Note: the PDK is modified. The flow below ran on IHP SG13G2 with a modified .lib file, in which the cells' delays, pin capacitances and power were randomly rescaled. The results are therefore not those of the original IHP SG13G2. The other PDK files (.lef, .gds, wire RC) are unchanged.

**config.mk**
```make
export PLATFORM = ihp-sg13g2
export DESIGN_NAME = log_pkt_writer
export DESIGN_NICKNAME = d
export VERILOG_FILES = /design/src/rtl/log_pkg.sv /design/src/rtl/log_ack_timer.sv /design/src/rtl/log_pkt_writer.sv
export SDC_FILE = /design/constraint.sdc
export NUM_CORES = 1
export LEC_CHECK = 0
export ABC_AREA = 1
export BUFFER_PORTS_ARGS = -buffer_cell sg13g2_buf_2
export CELL_PAD_IN_SITES_DETAIL_PLACEMENT = 2
export CELL_PAD_IN_SITES_GLOBAL_PLACEMENT = 2
export CORE_MARGIN = 20
export CORE_UTILIZATION = 34
export DETAILED_ROUTE_END_ITERATION = 6
export GPL_TIMING_DRIVEN = 0
export LIB_FILES = /design/modified/sg13g2_stdcell_typ_1p20V_25C.lib
export PLACE_DENSITY = 0.71
export SLEW_MARGIN = 20
export SYNTH_ARGS = -nofsm -noshare
export SYNTH_HDL_FRONTEND = slang
export SYNTH_SLANG_ARGS = --single-unit
```
**constraint.sdc**
```tcl
create_clock -name clk -period 2.9 [get_ports clk]
set_input_delay 0.145 -clock clk [delete_from_list [all_inputs] [get_ports clk]]
set_output_delay 0.145 -clock clk [all_outputs]
set_load 0.1 [all_outputs]
```
**src/rtl/log_pkg.sv**
```systemverilog
// Shared definitions for the log packet writer: status word layout, FSM encoding
// and default log-memory window.
package log_pkg;

    localparam int ST_FULL = 16;
    localparam int ST_TMO  = 17;
    localparam int ST_BUSY = 18;

    localparam logic [23:0] DEF_BASE_ADR = 24'h000000;
    localparam logic [23:0] DEF_END_ADR  = 24'hFFFFFF;

    typedef enum logic [1:0] {
        S_IDLE      = 2'd0,
        S_WAIT_DATA = 2'd1,
        S_WRITE     = 2'd2,
        S_CLOSE     = 2'd3
    } state_t;

    function automatic logic [23:0] pack_status(
        input logic [15:0] cnt,
        input logic        full,
        input logic        tmo,
        input logic        busy
    );
        logic [23:0] s;
        s          = '0;
        s[15:0]    = cnt;
        s[ST_FULL] = full;
        s[ST_TMO]  = tmo;
        s[ST_BUSY] = busy;
        return s;
    endfunction

endpackage

```
**src/rtl/log_ack_timer.sv**
```systemverilog
// Loadable down-counter for memory-port masters: load on request issue, count
// while waiting, o_expired flags that the allowed wait has been used up.
module log_ack_timer #(
    parameter int CNT_W = 16
) (
    input  logic             clk,
    input  logic             reset_n,
    input  logic             i_load,
    input  logic [CNT_W-1:0] i_load_val,
    input  logic             i_en,
    output logic             o_expired
);

    logic [CNT_W-1:0] r_cnt;

    always_ff @(posedge clk or negedge reset_n) begin
        if (!reset_n) begin
            r_cnt <= '0;
        end else if (i_load) begin
            r_cnt <= i_load_val;
        end else if (i_en && (r_cnt != '0)) begin
            r_cnt <= r_cnt - 1'b1;
        end
    end

    assign o_expired = (r_cnt == '0);

endmodule

```
**src/rtl/log_pkt_writer.sv**
```systemverilog
// Writes the acquisition byte stream into byte-wide log memory over a req/ack
// port and publishes fixed-length packet boundaries plus a status word.
module log_pkt_writer
    import log_pkg::*;
#(
    parameter int          PKT_LEN     = 512,
    parameter logic [23:0] BASE_ADR    = DEF_BASE_ADR,
    parameter logic [23:0] END_ADR     = DEF_END_ADR,
    parameter int          ACK_TIMEOUT = 255
) (
    input  logic        clk,
    input  logic        reset_n,
    input  logic        arm,
    input  logic        stop,
    input  logic [7:0]  din,
    input  logic        din_valid,
    output logic        din_ready,
    output logic [23:0] mem_adr,
    output logic [7:0]  mem_dout,
    output logic        mem_we,
    input  logic        mem_ack,
    output logic [23:0] start_adr,
    output logic [23:0] stop_adr,
    output logic [23:0] status,
    output logic        pkt_done
);

    localparam logic [15:0] PKT_LEN_W = 16'(PKT_LEN);
    localparam logic [15:0] TMO_LOAD  = 16'(ACK_TIMEOUT - 1);

    state_t      r_state;
    logic [23:0] r_wr_adr;
    logic [23:0] r_pkt_base;
    logic [23:0] r_last_adr;
    logic [23:0] r_mem_adr;
    logic [7:0]  r_mem_dout;
    logic        r_mem_we;
    logic [15:0] r_byte_cnt;
    logic        r_stop_seen;
    logic        r_full;
    logic        r_tmo;
    logic [23:0] r_start_adr;
    logic [23:0] r_stop_adr;
    logic [15:0] r_pkt_cnt;
    logic        r_pkt_done;

    logic        w_accept;
    logic        w_tmo_exp;
    logic [15:0] w_cnt_next;
    logic        w_ack_last;
    logic        w_close;
    logic [23:0] w_close_adr;

    assign w_accept   = (r_state == S_WAIT_DATA) && din_valid;
    assign w_cnt_next = r_byte_cnt + 16'd1;

    // The ack wait window opens when a byte is accepted and mem_we rises.
    log_ack_timer #(
        .CNT_W(16)
    ) u_ack_timer (
        .clk        (clk),
        .reset_n    (reset_n),
        .i_load     (w_accept),
        .i_load_val (TMO_LOAD),
        .i_en       (r_state == S_WRITE),
        .o_expired  (w_tmo_exp)
    );

    // Packet close decision, shared by the FSM and the publish registers.
    always_comb begin
        w_ack_last  = (r_wr_adr == END_ADR) || (w_cnt_next == PKT_LEN_W) ||
                      r_stop_seen || stop;
        w_close     = 1'b0;
        w_close_adr = r_last_adr;
        case (r_state)
            S_WAIT_DATA: begin
                w_close = !din_valid && stop && (r_byte_cnt != 16'd0);
            end
            S_WRITE: begin
                if (mem_ack) begin
                    w_close     = w_ack_last;
                    w_close_adr = r_mem_adr;
                end else begin
                    w_close = w_tmo_exp && (r_byte_cnt != 16'd0);
                end
            end
            default: ;
        endcase
    end

    always_ff @(posedge clk or negedge reset_n) begin
        if (!reset_n) begin
            r_state     <= S_IDLE;
            r_wr_adr    <= BASE_ADR;
            r_pkt_base  <= BASE_ADR;
            r_last_adr  <= BASE_ADR;
            r_mem_adr   <= '0;
            r_mem_dout  <= '0;
            r_mem_we    <= 1'b0;
            r_byte_cnt  <= '0;
            r_stop_seen <= 1'b0;
            r_full      <= 1'b0;
            r_tmo       <= 1'b0;
        end else begin
            case (r_state)
                S_IDLE: begin
                    if (arm) begin
                        r_wr_adr    <= BASE_ADR;
                        r_pkt_base  <= BASE_ADR;
                        r_byte_cnt  <= '0;
                        r_stop_seen <= 1'b0;
                        r_full      <= 1'b0;
                        r_tmo       <= 1'b0;
                        r_state     <= S_WAIT_DATA;
                    end
                end
                S_WAIT_DATA: begin
                    if (din_valid) begin
                        r_mem_adr   <= r_wr_adr;
                        r_mem_dout  <= din;
                        r_mem_we    <= 1'b1;
                        r_stop_seen <= stop;
                        r_state     <= S_WRITE;
                    end else if (stop) begin
                        r_stop_seen <= 1'b1;
                        r_state     <= w_close ? S_CLOSE : S_IDLE;
                    end
                end
                S_WRITE: begin
                    if (stop) begin
                        r_stop_seen <= 1'b1;
                    end
                    if (mem_ack) begin
                        r_mem_we   <= 1'b0;
                        r_byte_cnt <= w_cnt_next;
                        r_last_adr <= r_mem_adr;
                        if (r_wr_adr == END_ADR) begin
                            r_full <= 1'b1;
                        end
                        if (w_ack_last) begin
                            r_state <= S_CLOSE;
                        end else begin
                            r_wr_adr <= r_wr_adr + 24'd1;
                            r_state  <= S_WAIT_DATA;
                        end
                    end else if (w_tmo_exp) begin
                        // Unacknowledged byte is dropped; only acked bytes form the packet.
                        r_mem_we <= 1'b0;
                        r_tmo    <= 1'b1;
                        r_state  <= w_close ? S_CLOSE : S_IDLE;
                    end
                end
                S_CLOSE: begin
                    if (r_full || r_tmo || r_stop_seen || stop) begin
                        r_state <= S_IDLE;
                    end else begin
                        r_wr_adr    <= r_wr_adr + 24'd1;
                        r_pkt_base  <= r_wr_adr + 24'd1;
                        r_byte_cnt  <= '0;
                        r_stop_seen <= 1'b0;
                        r_state     <= S_WAIT_DATA;
                    end
                end
                default: r_state <= S_IDLE;
            endcase
        end
    end

    // Packet descriptors are loaded on entry to CLOSE so they are valid with pkt_done.
    always_ff @(posedge clk or negedge reset_n) begin
        if (!reset_n) begin
            r_start_adr <= '0;
            r_stop_adr  <= '0;
            r_pkt_cnt   <= '0;
            r_pkt_done  <= 1'b0;
        end else begin
            r_pkt_done <= w_close;
            if (w_close) begin
                r_start_adr <= r_pkt_base;
                r_stop_adr  <= w_close_adr;
                r_pkt_cnt   <= r_pkt_cnt + 16'd1;
            end else if ((r_state == S_IDLE) && arm) begin
                r_pkt_cnt <= '0;
            end
        end
    end

    assign din_ready = (r_state == S_WAIT_DATA);
    assign mem_adr   = r_mem_adr;
    assign mem_dout  = r_mem_dout;
    assign mem_we    = r_mem_we;
    assign start_adr = r_start_adr;
    assign stop_adr  = r_stop_adr;
    assign pkt_done  = r_pkt_done;
    assign status    = pack_status(r_pkt_cnt, r_full, r_tmo, r_state != S_IDLE);

endmodule

```
**ihp-sg13g2_excerpts/config.mk**
```make
# Some lines of ihp-sg13g2/config.mk
# The design's config.mk overrides what is set with ?=.
export DONT_USE_CELLS += \
sg13g2_lgcp_1 \
sg13g2_sighold \
sg13g2_slgcp_1 \
sg13g2_dfrbp_2
export CORE_MARGIN ?= 17.5
export PLACE_DENSITY ?= 0.65
export MIN_ROUTING_LAYER    ?= Metal2
export MAX_ROUTING_LAYER    ?= Metal5
```
**ihp-sg13g2_excerpts/tech.lef**
```lef
# Some lines of ihp-sg13g2/lef/sg13g2_tech.lef
LAYER Metal2
  TYPE ROUTING ;
  DIRECTION VERTICAL ;
  PITCH 0.48 ;
  WIDTH 0.20 ;
END Metal2
LAYER Metal3
  TYPE ROUTING ;
  DIRECTION HORIZONTAL ;
  PITCH 0.42 ;
  WIDTH 0.20 ;
END Metal3
LAYER Metal4
  TYPE ROUTING ;
  DIRECTION VERTICAL ;
  PITCH 0.48 ;
  WIDTH 0.20 ;
END Metal4
LAYER Metal5
  TYPE ROUTING ;
  DIRECTION HORIZONTAL ;
  PITCH 0.42 ;
  WIDTH 0.20 ;
END Metal5
# Some lines of ihp-sg13g2/lef/sg13g2_stdcell.lef
SITE CoreSite
  CLASS CORE ;
  SIZE 0.48 BY 3.78 ;
END CoreSite
```
**ihp-sg13g2_excerpts/setRC.tcl**
```tcl
# Some lines of ihp-sg13g2/setRC.tcl
# kohm/um and pF/um, for estimates until the routed wires are extracted.
set_layer_rc -layer Metal2 -resistance 2.53519E-03 -capacitance 1.69121E-04
set_layer_rc -layer Metal3 -resistance 1.54329E-03 -capacitance 1.82832E-04
set_layer_rc -layer Metal4 -resistance 6.31424E-04 -capacitance 1.66454E-04
set_layer_rc -layer Metal5 -resistance 6.84051E-04 -capacitance 8.57431E-05
set_wire_rc -signal -resistance 2.07259E-03 -capacitance 1.73072E-04
set_wire_rc -clock -resistance 2.48603E-03 -capacitance 1.44812E-04
```
**ihp-sg13g2_excerpts/modified/cells.lib**
```liberty
/* Modified .lib (not the original IHP SG13G2 values) */
/* An excerpt, not the whole library; the values are the modified ones that the flow read. It holds,
   for a selection of cell families, the type with the most total area after synthesis of the first
   run. Some cells of the worst setup path after layout of the first run are included. Delay tables
   are given for some arcs of that path, cut to the rows and columns near its slews and loads. The
   other tables are samples, cut to their first index points. Other cells, attributes and tables are
   omitted. */
/* /design/modified/sg13g2_stdcell_typ_1p20V_25C.lib (modified) */
library (sg13g2_stdcell_typ_1p20V_25C) {
  delay_model : table_lookup;
  capacitive_load_unit (1,pf);
  leakage_power_unit : "1pW";
  time_unit : "1ns";
  voltage_unit : "1V";
  nom_voltage : 1.2;
  power_lut_template (POWER_7x7ds1) {
    variable_1 : input_transition_time;
    variable_2 : total_output_net_capacitance;
  }
  lu_table_template (TIMING_DELAY_7x7ds1) {
    variable_1 : input_net_transition;
    variable_2 : total_output_net_capacitance;
  }
  power_lut_template (passive_POWER_7x1ds1) {
    variable_1 : input_transition_time;
  }
  cell (sg13g2_a21oi_1) {
    area : 9.072;
    cell_leakage_power : 179.729;
    pin (Y) {
      direction : "output";
      function : "!((A1*A2)+B1)";
      max_capacitance : 0.3;
      internal_power () {
        related_pin : "B1";
        rise_power (POWER_7x7ds1) {
          index_1 ("0.0186, 0.0966");
          index_2 ("0.001, 0.0234");
          values ( \
            "0.00295441, 0.00354387", \
            "0.0028761, 0.00321601" \
          );
        }
      }
    }
    pin (A1) {
      direction : "input";
      capacitance : 0.00256183;
    }
    pin (A2) {
      direction : "input";
      capacitance : 0.00259207;
    }
    pin (B1) {
      direction : "input";
      capacitance : 0.00244655;
    }
  }
  cell (sg13g2_a21oi_2) {
    area : 14.5152;
    pin (Y) {
      direction : "output";
      function : "!((A1*A2)+B1)";
      max_capacitance : 0.6;
      timing () {
        related_pin : "A1";
        timing_sense : negative_unate;
        timing_type : combinational;
        cell_rise (TIMING_DELAY_7x7ds1) {
          index_1 ("0.0186, 0.0966");
          index_2 ("0.001, 0.0468, 0.078");
          values ( \
            "0.0320169, 0.13389, 0.201752", \
            "0.0504734, 0.15817, 0.226376" \
          );
        }
      }
    }
    pin (A1) {
      direction : "input";
      capacitance : 0.00494108;
    }
    pin (A2) {
      direction : "input";
      capacitance : 0.00516824;
    }
    pin (B1) {
      direction : "input";
      capacitance : 0.00479409;
    }
  }
  cell (sg13g2_and2_1) {
    area : 9.072;
    cell_leakage_power : 258.707;
    pin (X) {
      direction : "output";
      function : "(A*B)";
      max_capacitance : 0.3;
      timing () {
        related_pin : "A";
        timing_sense : positive_unate;
        timing_type : combinational;
        cell_rise (TIMING_DELAY_7x7ds1) {
          index_1 ("0.0186, 0.0966, 0.174");
          index_2 ("0.001, 0.0234, 0.039");
          values ( \
            "0.0755791, 0.153993, 0.203815", \
            "0.112275, 0.191799, 0.241534", \
            "0.136357, 0.216822, 0.266815" \
          );
        }
      }
    }
    pin (A) {
      direction : "input";
      capacitance : 0.00300022;
    }
    pin (B) {
      direction : "input";
      capacitance : 0.00299262;
    }
  }
  cell (sg13g2_buf_1) {
    area : 7.2576;
    cell_leakage_power : 119.142;
    pin (X) {
      direction : "output";
      function : "A";
      max_capacitance : 0.3;
      timing () {
        related_pin : "A";
        timing_sense : positive_unate;
        timing_type : combinational;
        cell_fall (TIMING_DELAY_7x7ds1) {
          index_1 ("0.0186, 0.0966");
          index_2 ("0.001, 0.0234, 0.039");
          values ( \
            "0.0542792, 0.111128, 0.147057", \
            "0.0880457, 0.1464, 0.182398" \
          );
        }
      }
    }
    pin (A) {
      direction : "input";
      capacitance : 0.0026029;
    }
  }
  cell (sg13g2_dfrbpq_1) {
    area : 48.9888;
    cell_leakage_power : 857.667;
    pin (Q) {
      direction : "output";
      function : "IQ";
      max_capacitance : 0.3;
    }
    pin (CLK) {
      direction : "input";
      capacitance : 0.00304665;
      internal_power () {
        rise_power (passive_POWER_7x1ds1) {
          index_1 ("0.0186, 0.0966, 0.174");
          values ( \
            "0.0131457, 0.012686, 0.0127174" \
          );
        }
      }
    }
    pin (D) {
      direction : "input";
      capacitance : 0.00156158;
    }
    pin (RESET_B) {
      direction : "input";
      capacitance : 0.00559533;
    }
    ff (IQ,IQN) {
      clear : "RESET_B'";
      clocked_on : "CLK";
      next_state : "D";
    }
  }
  cell (sg13g2_dfrbpq_2) {
    area : 50.8032;
    pin (Q) {
      direction : "output";
      function : "IQ";
      max_capacitance : 0.6;
      timing () {
        related_pin : "CLK";
        timing_sense : non_unate;
        timing_type : rising_edge;
        cell_rise (TIMING_DELAY_7x7ds1) {
          index_1 ("0.0186, 0.0966");
          index_2 ("0.001, 0.0468");
          values ( \
            "0.211024, 0.301449", \
            "0.258335, 0.348749" \
          );
        }
      }
    }
    pin (CLK) {
      direction : "input";
      capacitance : 0.00305697;
    }
    pin (D) {
      direction : "input";
      capacitance : 0.00156561;
    }
    pin (RESET_B) {
      direction : "input";
      capacitance : 0.00564379;
    }
    ff (IQ,IQN) {
      clear : "RESET_B'";
      clocked_on : "CLK";
      next_state : "D";
    }
  }
  cell (sg13g2_inv_1) {
    area : 5.4432;
    cell_leakage_power : 92.6147;
    pin (Y) {
      direction : "output";
      function : "!(A)";
      max_capacitance : 0.3;
      timing () {
        related_pin : "A";
        timing_sense : negative_unate;
        timing_type : combinational;
        cell_rise (TIMING_DELAY_7x7ds1) {
          index_1 ("0.0186, 0.0966, 0.174");
          index_2 ("0.001, 0.0234");
          values ( \
            "0.0265285, 0.109517", \
            "0.0513851, 0.164319", \
            "0.0638025, 0.207729" \
          );
        }
      }
      internal_power () {
        related_pin : "A";
        rise_power (POWER_7x7ds1) {
          index_1 ("0.0186, 0.0966, 0.174");
          index_2 ("0.001, 0.0234");
          values ( \
            "0.00180686, 0.00232351", \
            "0.00180632, 0.00203591", \
            "0.00202467, 0.00196963" \
          );
        }
      }
    }
    pin (A) {
      direction : "input";
      capacitance : 0.00346961;
    }
  }
  cell (sg13g2_mux2_1) {
    area : 18.144;
    cell_leakage_power : 544.409;
    pin (X) {
      direction : "output";
      function : "(!S*A0)+(S*A1)";
      max_capacitance : 0.3;
      timing () {
        related_pin : "A0";
        timing_sense : positive_unate;
        timing_type : combinational;
        cell_rise (TIMING_DELAY_7x7ds1) {
          index_1 ("0.0186, 0.0966, 0.174");
          index_2 ("0.001, 0.0234, 0.039");
          values ( \
            "0.093315, 0.176728, 0.229158", \
            "0.135262, 0.219067, 0.271612", \
            "0.163806, 0.248666, 0.30138" \
          );
        }
      }
    }
    pin (A0) {
      direction : "input";
      capacitance : 0.00286397;
    }
    pin (A1) {
      direction : "input";
      capacitance : 0.00297115;
    }
    pin (S) {
      direction : "input";
      capacitance : 0.00520182;
    }
  }
  cell (sg13g2_nand2_1) {
    area : 7.2576;
    cell_leakage_power : 156.804;
    pin (Y) {
      direction : "output";
      function : "!(A*B)";
      max_capacitance : 0.3;
    }
    pin (A) {
      direction : "input";
      capacitance : 0.00239532;
    }
    pin (B) {
      direction : "input";
      capacitance : 0.00247184;
    }
  }
  cell (sg13g2_nand4_1) {
    area : 10.8864;
    pin (Y) {
      direction : "output";
      function : "!(A*B*C*D)";
      max_capacitance : 0.3;
      timing () {
        related_pin : "A";
        timing_sense : negative_unate;
        timing_type : combinational;
        cell_fall (TIMING_DELAY_7x7ds1) {
          index_1 ("0.0186, 0.0966, 0.174, 0.3294");
          index_2 ("0.001, 0.0234, 0.039");
          values ( \
            "0.0754277, 0.311797, 0.473504", \
            "0.109935, 0.355741, 0.518054", \
            "0.134248, 0.399623, 0.562958", \
            "0.169046, 0.478928, 0.650388" \
          );
        }
      }
    }
    pin (A) {
      direction : "input";
      capacitance : 0.00238295;
    }
    pin (B) {
      direction : "input";
      capacitance : 0.00249858;
    }
    pin (C) {
      direction : "input";
      capacitance : 0.00251413;
    }
    pin (D) {
      direction : "input";
      capacitance : 0.00248945;
    }
  }
  cell (sg13g2_nor2_1) {
    area : 7.2576;
    cell_leakage_power : 165.847;
    pin (Y) {
      direction : "output";
      function : "!(A+B)";
      max_capacitance : 0.3;
    }
    pin (A) {
      direction : "input";
      capacitance : 0.00297987;
    }
    pin (B) {
      direction : "input";
      capacitance : 0.00286068;
    }
  }
  cell (sg13g2_nor3_2) {
    area : 16.3296;
    pin (Y) {
      direction : "output";
      function : "!(A+B+C)";
      max_capacitance : 0.6;
      timing () {
        related_pin : "C";
        timing_sense : negative_unate;
        timing_type : combinational;
        cell_rise (TIMING_DELAY_7x7ds1) {
          index_1 ("0.0186, 0.0966, 0.174");
          index_2 ("0.001, 0.0468");
          values ( \
            "0.065743, 0.360007", \
            "0.0987289, 0.401631", \
            "0.118983, 0.445096" \
          );
        }
      }
    }
    pin (A) {
      direction : "input";
      capacitance : 0.0056445;
    }
    pin (B) {
      direction : "input";
      capacitance : 0.00563676;
    }
    pin (C) {
      direction : "input";
      capacitance : 0.00546041;
    }
  }
  cell (sg13g2_o21ai_1) {
    area : 9.072;
    cell_leakage_power : 188.694;
    pin (Y) {
      direction : "output";
      function : "!((A1+A2)*B1)";
      max_capacitance : 0.3;
      timing () {
        related_pin : "A1";
        timing_sense : negative_unate;
        timing_type : combinational;
        cell_rise (TIMING_DELAY_7x7ds1) {
          index_1 ("0.0186, 0.0966");
          index_2 ("0.001, 0.0234");
          values ( \
            "0.0895676, 0.29966", \
            "0.127767, 0.343083" \
          );
        }
      }
    }
    pin (A1) {
      direction : "input";
      capacitance : 0.00293325;
    }
    pin (A2) {
      direction : "input";
      capacitance : 0.00290632;
    }
    pin (B1) {
      direction : "input";
      capacitance : 0.00279238;
    }
  }
  cell (sg13g2_tielo) {
    area : 7.2576;
    cell_leakage_power : 88.5074;
    pin (L_LO) {
      direction : "output";
      function : "0";
    }
  }
  cell (sg13g2_xnor2_1) {
    area : 14.5152;
    cell_leakage_power : 210.348;
    pin (Y) {
      direction : "output";
      function : "!(A^B)";
      max_capacitance : 0.3;
      timing () {
        related_pin : "A";
        timing_sense : non_unate;
        timing_type : combinational;
        cell_rise (TIMING_DELAY_7x7ds1) {
          index_1 ("0.0186, 0.0966, 0.174");
          index_2 ("0.001, 0.0234");
          values ( \
            "0.0456927, 0.156589", \
            "0.0688278, 0.18361", \
            "0.0831996, 0.206948" \
          );
        }
      }
    }
    pin (A) {
      direction : "input";
      capacitance : 0.0047223;
    }
    pin (B) {
      direction : "input";
      capacitance : 0.00427418;
    }
  }
}
```
(results with the modified .lib)
Word level (Yosys, flattened, before mapping)
Cells that the tools add are included.

Reductions and logical operators: 33. Eq/ne operators: 15. Add/subtract/negate cells: 4. Muxes and demuxes: 42.

Operators by type and width (number): $mux W24 (6); $mux W16 (7); $pmux W24 S3 (1); $pmux W16 S3 (1); $pmux W24 S2 (1); $add A16 B1 Y16 const B (2); $reduce_bool A16 Y1 (2); $add A24 B1 Y24 const B (1); $eq A24 B24 Y1 const B (1); $eq A16 B10 Y1 const B (1); $logic_not A16 Y1 (1); $ne A2 B2 Y1 const B (8); $sub A16 B1 Y16 const B (1); $mux W2 (7); $mux W1 (13); $reduce_and A4 Y1 (3); $reduce_bool A2 Y1 (6); $reduce_and A3 Y1 (3); $pmux W1 S2 (4); $pmux W2 S4 (1); $logic_and A1 B1 Y1 (6); $logic_or A1 B1 Y1 (6); $ne A3 B3 Y1 const B (2); $reduce_and A5 Y1 (1); 7 further kinds (9).

Register bits: 207. Bits of input ports: 14. Output and inout port bits: 107. Logic and storage cells: 110.

Depth between registers and ports, before layout
Gate-level depths: netlist of the first run.

Depth in word-level cells: 11. Gate-level depth with buffers: 21.

Cells and area by module
Synthesis of the first run repeated with hierarchy kept, for this count alone.

Cell total of the unflattened synthesis: 1064. Area total of the unflattened synthesis: 17495.7 µm².

By module, submodules not included: log_pkt_writer (area each 15577.8 µm², instances 1, sequential area each 9356.9 µm², cells each 913); log_ack_timer (area each 1917.8 µm², instances 1, sequential area each 783.8 µm², cells each 151).

Worst setup path before layout of the first run
OpenSTA, ideal clock, no wires.

Path type: reg-to-reg. Start: register r_pkt_cnt[0]. End: register r_pkt_cnt[15]. Path slack: -0.183 ns. Clock period less this slack: 3.083 ns. Arrival time: 2.931 ns. Data required time: 2.748 ns. Stages on the path, launching flop included: 22. Path through: dfrbpq_1 > nand2_1 > nor2_1 > inv_1 > nor2_1 > inv_1 > nor2_1 > inv_1 > nor2_1 > and2_1 > nand2_1 > nor2_1 > and2_1 > nand2_1 > nor2_1 > nand2_1 > nor2_1 > nand2_1 > xor2_1 > a21oi_1 > a21oi_1 > inv_1.

Word-level cells in the longest chain between the ends: 2.

Ends and longest elaborated chain: start, declared (line log_pkt_writer.sv:44) `logic [15:0] r_pkt_cnt;`; start signal, assigned (line log_pkt_writer.sv:181) `r_pkt_cnt <= r_pkt_cnt + 16'd1;`; $add A16 B1 Y16 (line log_pkt_writer.sv:181); $mux W16 (line log_pkt_writer.sv:178) `if (w_close) begin`.

Every way passes these cells. A chain may end at the register's enable or synchronous reset.

Worst setup path after layout of the first run
Start: register r_wr_adr[1]. End: register r_start_adr[8] (netlist: start_adr[8]).

Word-level cells in the longest chain between the ends: 6.

Ends and longest elaborated chain: start, declared (line log_pkt_writer.sv:32) `logic [23:0] r_wr_adr;`; start signal, assigned (line log_pkt_writer.sv:143) `r_wr_adr <= r_wr_adr + 24'd1;`; start signal, assigned (line log_pkt_writer.sv:157) `r_wr_adr <= r_wr_adr + 24'd1;`; $eq A24 B24 Y1 (line log_pkt_writer.sv:71) `w_ack_last = (r_wr_adr == END_ADR) || (w_cnt_next == PKT_LEN_W) ||`; $logic_or A1 B1 Y1 (2 in a row) (line log_pkt_writer.sv:71); $logic_or A1 B1 Y1 (line log_pkt_writer.sv:72) `r_stop_seen || stop;`; $mux W1 (line log_pkt_writer.sv:80) `if (mem_ack) begin`; $pmux W1 S2 (line log_pkt_writer.sv:75) `case (r_state)`; end signal, assigned (line log_pkt_writer.sv:179) `r_start_adr <= r_pkt_base;`; end, declared (line log_pkt_writer.sv:42) `logic [23:0] r_start_adr;`.

Every way passes these cells.

Use of the excerpt's cells after synthesis of the first run
Instances and area: dfrbpq_1 (number 207, area of all instances 10140.7 µm²); a21oi_1 (number 134, area of all instances 1215.6 µm²); inv_1 (number 189, area of all instances 1028.8 µm²); nor2_1 (number 112, area of all instances 812.9 µm²); mux2_1 (number 34, area of all instances 616.9 µm²); nand2_1 (number 71, area of all instances 515.3 µm²); xnor2_1 (number 23, area of all instances 333.8 µm²); o21ai_1 (number 35, area of all instances 317.5 µm²); buf_1 (number 29, area of all instances 210.5 µm²); nand4_1 (number 9, area of all instances 98.0 µm²); and2_1 (number 8, area of all instances 72.6 µm²); a21oi_2 (number 2, area of all instances 29.0 µm²); nor3_2 (number 1, area of all instances 16.3 µm²); tielo (number 1, area of all instances 7.3 µm²); other types (17) (number 142, area of all instances 1608.8 µm²); total (number 997, area of all instances 17024.0 µm²).

Worst setup path after layout of the first run, arc by arc
With extracted wires. A load is pins plus wire; the timer also models wire resistance, so a delay can differ from the table's value at that load.

Path type: reg-to-reg. Launch clock arrival: 0.3422 ns.

Arcs: dfrbpq_2 (pins CLK to Q, edges rise to rise, input wire delay 0.0000 ns, input transition 0.0328 ns, fanout 2, load capacitance 0.0082 pF, arc delay 0.2339 ns); nand3_1 (pins B to Y, edges rise to fall, input wire delay 0.0001 ns, input transition 0.0399 ns, fanout 2, load capacitance 0.0073 pF, arc delay 0.1305 ns); buf_2 (pins A to X, edges fall to fall, input wire delay 0.0001 ns, input transition 0.1119 ns, fanout 1, load capacitance 0.0109 pF, arc delay 0.1191 ns); nor3_2 (pins C to Y, edges fall to rise, input wire delay 0.0002 ns, input transition 0.0329 ns, fanout 2, load capacitance 0.0107 pF, arc delay 0.1346 ns); nand4_1 (pins A to Y, edges rise to fall, input wire delay 0.0001 ns, input transition 0.1514 ns, fanout 1, load capacitance 0.0044 pF, arc delay 0.1672 ns); buf_2 (pins A to X, edges fall to fall, input wire delay 0.0000 ns, input transition 0.1397 ns, fanout 2, load capacitance 0.0111 pF, arc delay 0.1284 ns); nor2b_2 (pins A to Y, edges fall to rise, input wire delay 0.0001 ns, input transition 0.0344 ns, fanout 2, load capacitance 0.0097 pF, arc delay 0.0871 ns); nand4_1 (pins A to Y, edges rise to fall, input wire delay 0.0001 ns, input transition 0.0825 ns, fanout 1, load capacitance 0.0038 pF, arc delay 0.1346 ns); buf_2 (pins A to X, edges fall to fall, input wire delay 0.0000 ns, input transition 0.1174 ns, fanout 2, load capacitance 0.0113 pF, arc delay 0.1215 ns); nor2b_2 (pins A to Y, edges fall to rise, input wire delay 0.0002 ns, input transition 0.0338 ns, fanout 2, load capacitance 0.0108 pF, arc delay 0.0917 ns); nand4_1 (pins A to Y, edges rise to fall, input wire delay 0.0002 ns, input transition 0.0884 ns, fanout 1, load capacitance 0.0065 pF, arc delay 0.1667 ns); buf_2 (pins A to X, edges fall to fall, input wire delay 0.0001 ns, input transition 0.1492 ns, fanout 2, load capacitance 0.0154 pF, arc delay 0.1375 ns); nor2b_2 (pins A to Y, edges fall to rise, input wire delay 0.0004 ns, input transition 0.0406 ns, fanout 3, load capacitance 0.0191 pF, arc delay 0.1305 ns); nand4_1 (pins A to Y, edges rise to fall, input wire delay 0.0004 ns, input transition 0.1357 ns, fanout 1, load capacitance 0.0043 pF, arc delay 0.1602 ns); buf_2 (pins A to X, edges fall to fall, input wire delay 0.0000 ns, input transition 0.1382 ns, fanout 2, load capacitance 0.0260 pF, arc delay 0.1491 ns); a21oi_2 (pins A1 to Y, edges fall to rise, input wire delay 0.0006 ns, input transition 0.0560 ns, fanout 2, load capacitance 0.0120 pF, arc delay 0.0659 ns); nor2_2 (pins B to Y, edges rise to fall, input wire delay 0.0001 ns, input transition 0.0689 ns, fanout 1, load capacitance 0.0129 pF, arc delay 0.0762 ns); buf_8 (pins A to X, edges fall to fall, input wire delay 0.0002 ns, input transition 0.0603 ns, fanout 2, load capacitance 0.0403 pF, arc delay 0.0995 ns); buf_16 (pins A to X, edges fall to fall, input wire delay 0.0008 ns, input transition 0.0317 ns, fanout 8, load capacitance 0.1234 pF, arc delay 0.0923 ns); buf_1 (pins A to X, edges fall to fall, input wire delay 0.0014 ns, input transition 0.0396 ns, fanout 1, load capacitance 0.0131 pF, arc delay 0.0942 ns); buf_8 (pins A to X, edges fall to fall, input wire delay 0.0002 ns, input transition 0.0509 ns, fanout 3, load capacitance 0.0258 pF, arc delay 0.0898 ns); buf_8 (pins A to X, edges fall to fall, input wire delay 0.0002 ns, input transition 0.0265 ns, fanout 8, load capacitance 0.0422 pF, arc delay 0.0833 ns); a21oi_1 (pins A2 to Y, edges fall to rise, input wire delay 0.0007 ns, input transition 0.0314 ns, fanout 1, load capacitance 0.0075 pF, arc delay 0.0736 ns).

Arrival time: 3.1156 ns. Data required time: 3.0648 ns. Path slack: -0.0509 ns.

(results with the modified .lib)
==> results of run 1 <==
[worst max-delay path, cell delays in order, from the launching register on]
cell      delay (ns)
dfrbpq_2        0.23
nand3_1         0.13
buf_2           0.12
nor3_2          0.13
nand4_1         0.17
buf_2           0.13
nor2b_2         0.09
nand4_1         0.13
buf_2           0.12
nor2b_2         0.09
nand4_1         0.17
buf_2           0.14
nor2b_2         0.13
nand4_1         0.16
buf_2           0.15
a21oi_2         0.07
nor2_2          0.08
buf_8           0.10
buf_16          0.09
buf_1           0.09
buf_8           0.09
buf_8           0.08
a21oi_1         0.07
[Yosys cell counts (all sizes together)]
master and count:
nor3 37, nand4 9, nor2b 16, a21oi 136, nor4 3, dfrbpq 207
xnor2 23, nand2 71, a22oi 14, nand2b 2, mux2 34, a21o 10
and3 3, xor2 1, and2 8, a221oi 5, nor2 130, nand3b 4
o21ai 35, buf 48, inv 190, nand3 10, tielo 1
[final cells by class]
class	instances	area [µm²]	area share [%]
multi-input cells	551	5761	26.23
tie cells	5	36.29	0.1652
repair buffers	265	2852	12.99
plain buffers	46	714.9	3.255
clock buffers	34	1397	6.361
inverters	190	1049	4.775
flip-flops and latches	207	10150	46.23
[through the flow]
stage | setup TNS [ns] | power, µW | util [%] | hold WS (ns)
final | -0.7549 | 15960 | 44.88 | 0.04599
after global routing | -23.37 | 16480 | 44.88 | 0.01239
after CTS | -0.006821 | 14960 | 42.47 | 0.01614
after detailed placement | -89.77 | 11200 | 38.08 | 0.3205
after global placement | -166.74 | 11000 | 36.99 | 0.3209
after floorplan | 0 | 9761 | - | 0.2249
[routing by layer]
| layer | global-route usage, % | up-vias | part of all wire [%] |
|---|---|---|---|
| Metal3 | 12.31 | 87 | 42 |
| Metal2 | 20.03 | 3683 | 56 |
| Metal5 | 0 | - | 0.0091 |
| Metal4 | 0 | 2 | 2.2 |
| Metal1 | - | 3943 | - |
[logic make-up after synthesis]
| kind of cell | after synthesis | synth area share, % |
|---|---|---|
| other | 1 | 0.04263 |
| xor gates and xnor gates | 24 | 2.046 |
| AOI/OAI and AO/OA | 200 | 11.24 |
| buffers and inverters | 238 | 9.240 |
| DFF | 207 | 59.57 |
| muxes | 34 | 3.624 |
| and+or+nand+nor | 293 | 14.24 |
[repair_timing]
action	4_1_cts	5_1_grt
setup buffers	73	27
setup endpoints to repair	97	100
pin swaps	18	29
hold buffers	1	0
resized for setup	48	157
endpoints found under the hold margin	1	0
[worst min-delay path by stage]
stage	from	end	slack, ns	cells after the start
after global routing	din[0]	mem_dout[0]	0.01	2
after floorplan	din_valid	u_ack_timer.r_cnt[15]	0.22	1
after CTS	din[2]	mem_dout[2]	0.02	2
after global placement	din_valid	u_ack_timer.r_cnt[15]	0.32	2
after detailed placement	din_valid	u_ack_timer.r_cnt[15]	0.32	2
final	din[1]	mem_dout[1]	0.05	2
[sequential cells by signal, indices dropped and copies added (netlist names), 2 cells and up]
| name | flops |
|---|---|
| mem_adr | 24 |
| r_state | 2 |
| r_pkt_base | 24 |
| r_byte_cnt | 16 |
| u_ack_timer.r_cnt | 16 |
| r_pkt_cnt | 16 |
| stop_adr | 24 |
| start_adr | 24 |
| mem_dout | 8 |
| r_wr_adr | 24 |
| r_last_adr | 24 |
[power breakdown]
| group | switching [µW] | internal (µW) |
|---|---|---|
| Sequential | 371 | 6120 |
| Clock | 936 | 2670 |
| Combinational | 3410 | 2450 |
| Total | 4710 | 11200 |
==> summary.txt, run 1 <==
Final hold vios -> 0
Clock-pin transition on the worst setup and hold timing paths -> 0.03 ns
Lkg Pwr -> 2.762 µW
Metal2 WL -> 24370 µm
Gr usage total -> 7.882%
Yosys Warn Count -> 1
Worst-Skew Late Latency -> 0.34 ns
DR WL/cell -> 33.75 µm
Failing checks -> setup timing
Grt total ovfl -> 0
Final Worst Setup Slack -> -0.05091 ns
DRT Pass-1 Iters -> 4
DP HPWL -> 30980 µm
Worst reg2reg setup slack -> -0.05 ns
Tap cells -> 0
Max Clock Freq -> 338.9 MHz
Slew headroom -> 77.74%
RSZ-0062 raised after global routing -> yes
Cell Pwr Density -> 726.9 mW/mm²
Dpl cells -> 1189
Critical setup path kind -> reg2reg
Num rows -> 58
Pin slew with the least headroom to its limit -> 0.5582 ns
Max-fanout violation count -> 0
Max Cap Violations -> 0
R2R depth -> 22
Root Driver -> buf_8
Clock Skew -> 0.02148 ns
First-pass GRT wire length -> 63480 µm
H-tree depth -> 2
Sequential-to-total area share from yosys stat -> 59.57%
Crit path launch -> r_wr_adr[1]
Fraction of layout cells with a size suffix above 1 -> 26.27%
Minimum clock period -> 2.951 ns
Max VDD drop -> 9538 µV
Gpl congestion -> 0.4772
Wirelength, routed -> 43810 µm
DR WL Metal3 -> 18490 µm
TritonCTS clock tree -> built
Crit. End Element -> flip-flop
Startpoint types -> flip-flop
Largest cells by area after synthesis -> dfrbpq_1 60%, a21oi_1 7.1%, inv_1 6.0%, nor2_1 4.8%, mux2_1 3.6%
Clock sink total -> 207
Synth top area share -> 59.57%
I/O pins -> 121
Post-Syn Area -> 0.01702 mm²
CP arrival -> 3.12 ns
Die height -> 263.8 µm
Vias in the first global route -> 8468
Endpoints failing setup -> 40
Design Area, Final -> 0.02196 mm²
Bufs on Longest Clock Path -> 3
Worst hold path class -> in2reg
DR vias -> 7715
DRC viols -> 0
Number of distinct library cells after synthesis -> 31
Total CTS buffers -> 31
Starting Density -> 34.79%
Status -> finished, violations left
FF-to-FF Start -> r_wr_adr[1]
# diodes -> 0
DR iter-0 viols -> 293
WL Metal4 -> 942 µm
Placed Instance Area -> 0.01863 mm²
Cell accounting for the most synthesized area -> dfrbpq_1
DR vias/cell -> 5.944
DP Worst Slack -> -1.384 ns
Die boundary width -> 263.8 µm
Initial antenna violation count -> 0
Most frequent cells in the layout -> 200 x dfrbpq_1, 184 x inv_1, 140 x buf_1
I/O Buffers -> 115
Pins Over Slew Limit -> 0
Synthesis-to-layout area growth -> 29.01%
Layout Cells excl Fill -> 1298
Worst Path Max Fanout -> 8
Layout fillers -> 3077
Syn avg cell area -> 17.08 µm²
Largest net degree at the start of global routing -> 9
Synthesized instance count -> 997
Commonest non-fill, non-tap cell in the layout -> dfrbpq_1
FF+latch count, synth -> 207
FF-to-FF End -> start_adr[8]
Setup crit end -> start_adr[8]
Final #Nets -> 1311
Antenna-violating nets left -> 0
DIE AREA -> 0.06957 mm²
Period Utilization, post-route -> 101.8%
Core footprint -> 0.04893 mm²
Data required, critical path -> 3.06 ns
Note: power is estimated with default switching activity, not from simulation.
==> run 2, diff against run 1 <==
--- a/config.mk
+++ b/config.mk
@@ -5,16 +5,15 @@
 export SDC_FILE = /design/constraint.sdc
 export NUM_CORES = 1
 export LEC_CHECK = 0
-export ABC_AREA = 1
 export BUFFER_PORTS_ARGS = -buffer_cell sg13g2_buf_2
 export CELL_PAD_IN_SITES_DETAIL_PLACEMENT = 2
 export CELL_PAD_IN_SITES_GLOBAL_PLACEMENT = 2
-export CORE_MARGIN = 20
+export CORE_MARGIN = 25
 export CORE_UTILIZATION = 34
 export DETAILED_ROUTE_END_ITERATION = 6
 export GPL_TIMING_DRIVEN = 0
 export LIB_FILES = /design/modified/sg13g2_stdcell_typ_1p20V_25C.lib
-export PLACE_DENSITY = 0.71
+export PLACE_DENSITY_LB_ADDON = 0.1
 export SLEW_MARGIN = 20
 export SYNTH_ARGS = -nofsm -noshare
 export SYNTH_HDL_FRONTEND = slang
(results with the modified .lib)
==> summary.txt, run 2 <==
Vias in the first global route -> 8277 (was 8468)
Final Worst Setup Slack -> 0.1802 ns (was -0.05091 ns)
Hold path startpoint -> din[2] (was din[1])
Hold Buf Count CTS -> 0 (was 1)
Synthesized instance count -> 915 (was 997)
TritonCTS clock tree -> built (unchanged)
Die boundary width -> 279.1 µm (was 263.8 µm)
Pin slew with the least headroom to its limit -> 0.6916 ns (was 0.5582 ns)
TNS Setup -> 0 ns (was -0.7549 ns)
Crit path launch -> r_wr_adr[0] (was r_wr_adr[1])
Crit. End Element -> flip-flop (unchanged)
DR iter-0 viols -> 284 (was 293)
Initial antenna violation count -> 0 (unchanged)
Most frequent cell after synthesis -> dfrbpq_1 (unchanged)
Max Clock Freq -> 367.7 MHz (was 338.9 MHz)
Int Pwr -> 9252 µW (was 11250 µW)
Most frequent cells in the layout -> 207 x dfrbpq_1, 136 x buf_2, 116 x buf_1 (was 200 x dfrbpq_1, 184 x inv_1, 140 x buf_1)
Status -> completed (was finished, violations left)
Tap cells -> 0 (unchanged)
Largest family of logic cells by synthesized area -> simple AND/OR/NAND/NOR gates (unchanged)
DRT Pass-1 Iters -> 4 (unchanged)
Clock sink total -> 207 (unchanged)
RSZ-0062 raised after global routing -> no (was yes)
Max VDD drop -> 7159 µV (was 9538 µV)
Highest metal used -> Metal4 (was Metal5)
Worst-Skew Late Latency -> 0.34 ns (about the same)
DR WL/cell -> 37.41 µm (was 33.75 µm)
Sequential Power Share -> 45.0% (was 40.7%)
Synthesis-to-layout area growth -> 17.04% (was 29.01%)
DR vias/cell -> 6.387 (was 5.944)
Worst Path Max Fanout -> 8 (unchanged)
Data required, critical path -> 3.08 ns (was 3.06 ns)
First-pass GRT wire length -> 64220 µm (was 63480 µm)
FF+latch count, synth -> 207 (unchanged)
Switch Pwr -> 2957 µW (was 4714 µW)
Core footprint -> 0.05182 mm² (was 0.04893 mm²)
Layout Cells excl Fill -> 1144 (was 1298)
Gpl congestion -> 0.5212 (was 0.4772)
Clock Power Share -> 29.5% (was 22.6%)
Max-fanout violation count -> 0 (unchanged)
Endpoints failing setup -> 0 (was 40)
Critical setup path kind -> reg2reg (unchanged)
WL Metal4 -> 514 µm (was 942 µm)
Sequential-to-total area share from yosys stat -> 56.82% (was 59.57%)
Final core occ -> 40.31% (was 44.88%)
Lkg Pwr -> 3.102 µW (was 2.762 µW)
Minimum clock period -> 2.720 ns (was 2.951 ns)
Bufs on Longest Clock Path -> 3 (unchanged)
DR vias -> 7307 (was 7715)
Max Cap Violations -> 0 (unchanged)
I/O Buffers -> 115 (unchanged)
Combinational share of power -> 25.5% (was 36.7%)
Metal2 WL -> 22350 µm (was 24370 µm)
Syn avg cell area -> 19.51 µm² (was 17.08 µm²)
Number of distinct library cells after synthesis -> 36 (was 31)
Fraction of layout cells with a size suffix above 1 -> 16.61% (was 26.27%)
Largest cells by area after synthesis -> dfrbpq_1 57%, mux2_1 10%, nand2_1 3.9%, o21ai_1 3.8%, a21o_1 2.1% (was dfrbpq_1 60%, a21oi_1 7.1%, inv_1 6.0%, nor2_1 4.8%, mux2_1 3.6%)
DIE AREA -> 0.07791 mm² (was 0.06957 mm²)
DR WL Metal3 -> 19920 µm (was 18490 µm)
H-tree depth -> 2 (unchanged)
DP HPWL -> 33540 µm (was 30980 µm)
# diodes -> 0 (unchanged)
Die height -> 279.1 µm (was 263.8 µm)
Simple-gate share of the synthesized area -> 15.32% (was 14.24%)
Period Utilization, post-route -> 93.78% (was 101.8%)
Starting Density -> 34.44% (was 34.79%)
Clock-pin transition on the worst setup and hold timing paths -> 0.03 ns (about the same)
Slew headroom -> 72.42% (was 77.74%)
I/O pins -> 121 (unchanged)
Setup bufs post-CTS -> 0 (was 73)
Synth top area share -> 56.82% (was 59.57%)
Commonest non-fill, non-tap cell in the layout -> dfrbpq_1 (unchanged)
DRC viols -> 0 (unchanged)
Gr usage total -> 7.215% (was 7.882%)
Pins Over Slew Limit -> 0 (unchanged)
Grt total ovfl -> 0 (unchanged)
FF-to-FF Start -> r_wr_adr[0] (was r_wr_adr[1])
Largest net degree at the start of global routing -> 9 (unchanged)
Layout fillers -> 3360 (was 3077)
Total CTS buffers -> 31 (unchanged)
Post-synthesis compound-gate area fraction -> 9.256% (was 11.24%)
Wirelength, routed -> 42790 µm (was 43810 µm)
DP Worst Slack -> 0.008418 ns (was -1.384 ns)
FF+latch area -> 0.01014 mm² (was 0.01015 mm²)
Worst hold path class -> in2reg (unchanged)
Root Driver -> buf_8 (unchanged)
Synth cell count leaders -> 207 x dfrbpq_1, 99 x mux2_1, 95 x nand2_1 (was 207 x dfrbpq_1, 189 x inv_1, 134 x a21oi_1)
Clock Skew -> 0.01436 ns (was 0.02148 ns)
Dpl cells -> 1110 (was 1189)
Final hold vios -> 0 (unchanged)
Post-Syn Area -> 0.01785 mm² (was 0.01702 mm²)
Yosys Warn Count -> 1 (unchanged)
Cell Pwr Density -> 584.6 mW/mm² (was 726.9 mW/mm²)
Multi-input logic area -> 0.006673 mm² (was 0.005761 mm²)
Startpoint types -> flip-flop (unchanged)
Multiplexer area fraction after synthesis -> 10.06% (was 3.624%)
CP arrival -> 2.90 ns (was 3.12 ns)
Switching share of total power -> 24.21% (was 29.53%)
Antenna-violating nets left -> 0 (unchanged)
XOR/XNOR Fraction of Synth Area -> 2.684% (was 2.046%)
Cell accounting for the most synthesized area -> dfrbpq_1 (unchanged)
Main synth FF type -> dfrbpq_1 (unchanged)
Design Power -> 12210 µW (was 15960 µW)
Final #Nets -> 1157 (was 1311)
Num rows -> 60 (was 58)
## run 2: power groups by stage
stage,clock (µW),combinational (µW),sequential (µW)
3_3_place_gp,0,2980,5570
3_5_place_dp,0,3150,5550
4_1_cts,3640,3160,5500
6_report,3610,3110,5490
2_1_floorplan,0,1360,6380
5_1_grt,3740,3320,5540
## run 2: area by class of cell
type	instances	area share (%)
inverters	28	0.8686
repair buffers	191	7.678
tie cells	5	0.1737
clock buffers	34	6.688
flip-flops and latches	207	48.55
plain buffers	74	4.100
multi-input cells	605	31.95
## run 2: per-stage QoR
| stage | hold slack (ns) | cell area (µm²) |
|---|---|---|
| after detailed placement | 0.3479 | 19470 |
| after CTS | 0.02159 | 20870 |
| after global routing | 0.01382 | 20890 |
| final | 0.04638 | 20890 |
| after floorplan | 0.2672 | 17880 |
| after global placement | 0.3409 | 18920 |
## run 2: critical path, stage by stage, from the launching register on
cell,delay (ns)
dfrbpq_1,0.22
buf_4,0.10
buf_1,0.18
and3_1,0.19
buf_2,0.12
and4_1,0.18
buf_2,0.11
buf_2,0.15
and4_1,0.25
o21ai_1,0.12
buf_4,0.11
and2_2,0.11
buf_8,0.10
inv_16,0.06
buf_16,0.08
buf_1,0.22
mux2_1,0.26
## run 2: routing by layer
layer | up-vias | GRT usage, %
Metal5 | - | 0
Metal4 | 0 | 0.1386
Metal2 | 3470 | 17.26
Metal1 | 3796 | -
Metal3 | 41 | 11.99
## run 2: final timing paths
| check | endpoint | slack (ns) | depth (start not counted) |
|---|---|---|---|
| worst min register to register | u_ack_timer.r_cnt[8] | 0.35 | 2 |
| worst max-delay path | start_adr[21] | 0.18 | 16 |
| worst max register to register | start_adr[21] | 0.18 | 16 |
| min in group asynchronous | stop_adr[12] | 0.51 | 3 |
| worst min-delay path | mem_dout[2] | 0.05 | 2 |
| max in group asynchronous | u_ack_timer.r_cnt[13] | 1.68 | 5 |
## run 2: cells by family after synthesis
family,after synthesis
multiplexers,99
buffers and inverters,102
AO/OA/AOI/OAI,164
flip-flops,207
other,1
AND/OR/NAND/NOR,309
XOR/XNOR,33
## run 2: what timing repair did
action | 4_1_cts | 5_1_grt
pin swaps | 0 | 1
gates resized for setup | 1 | 5
setup endpoints to repair | 6 | 35
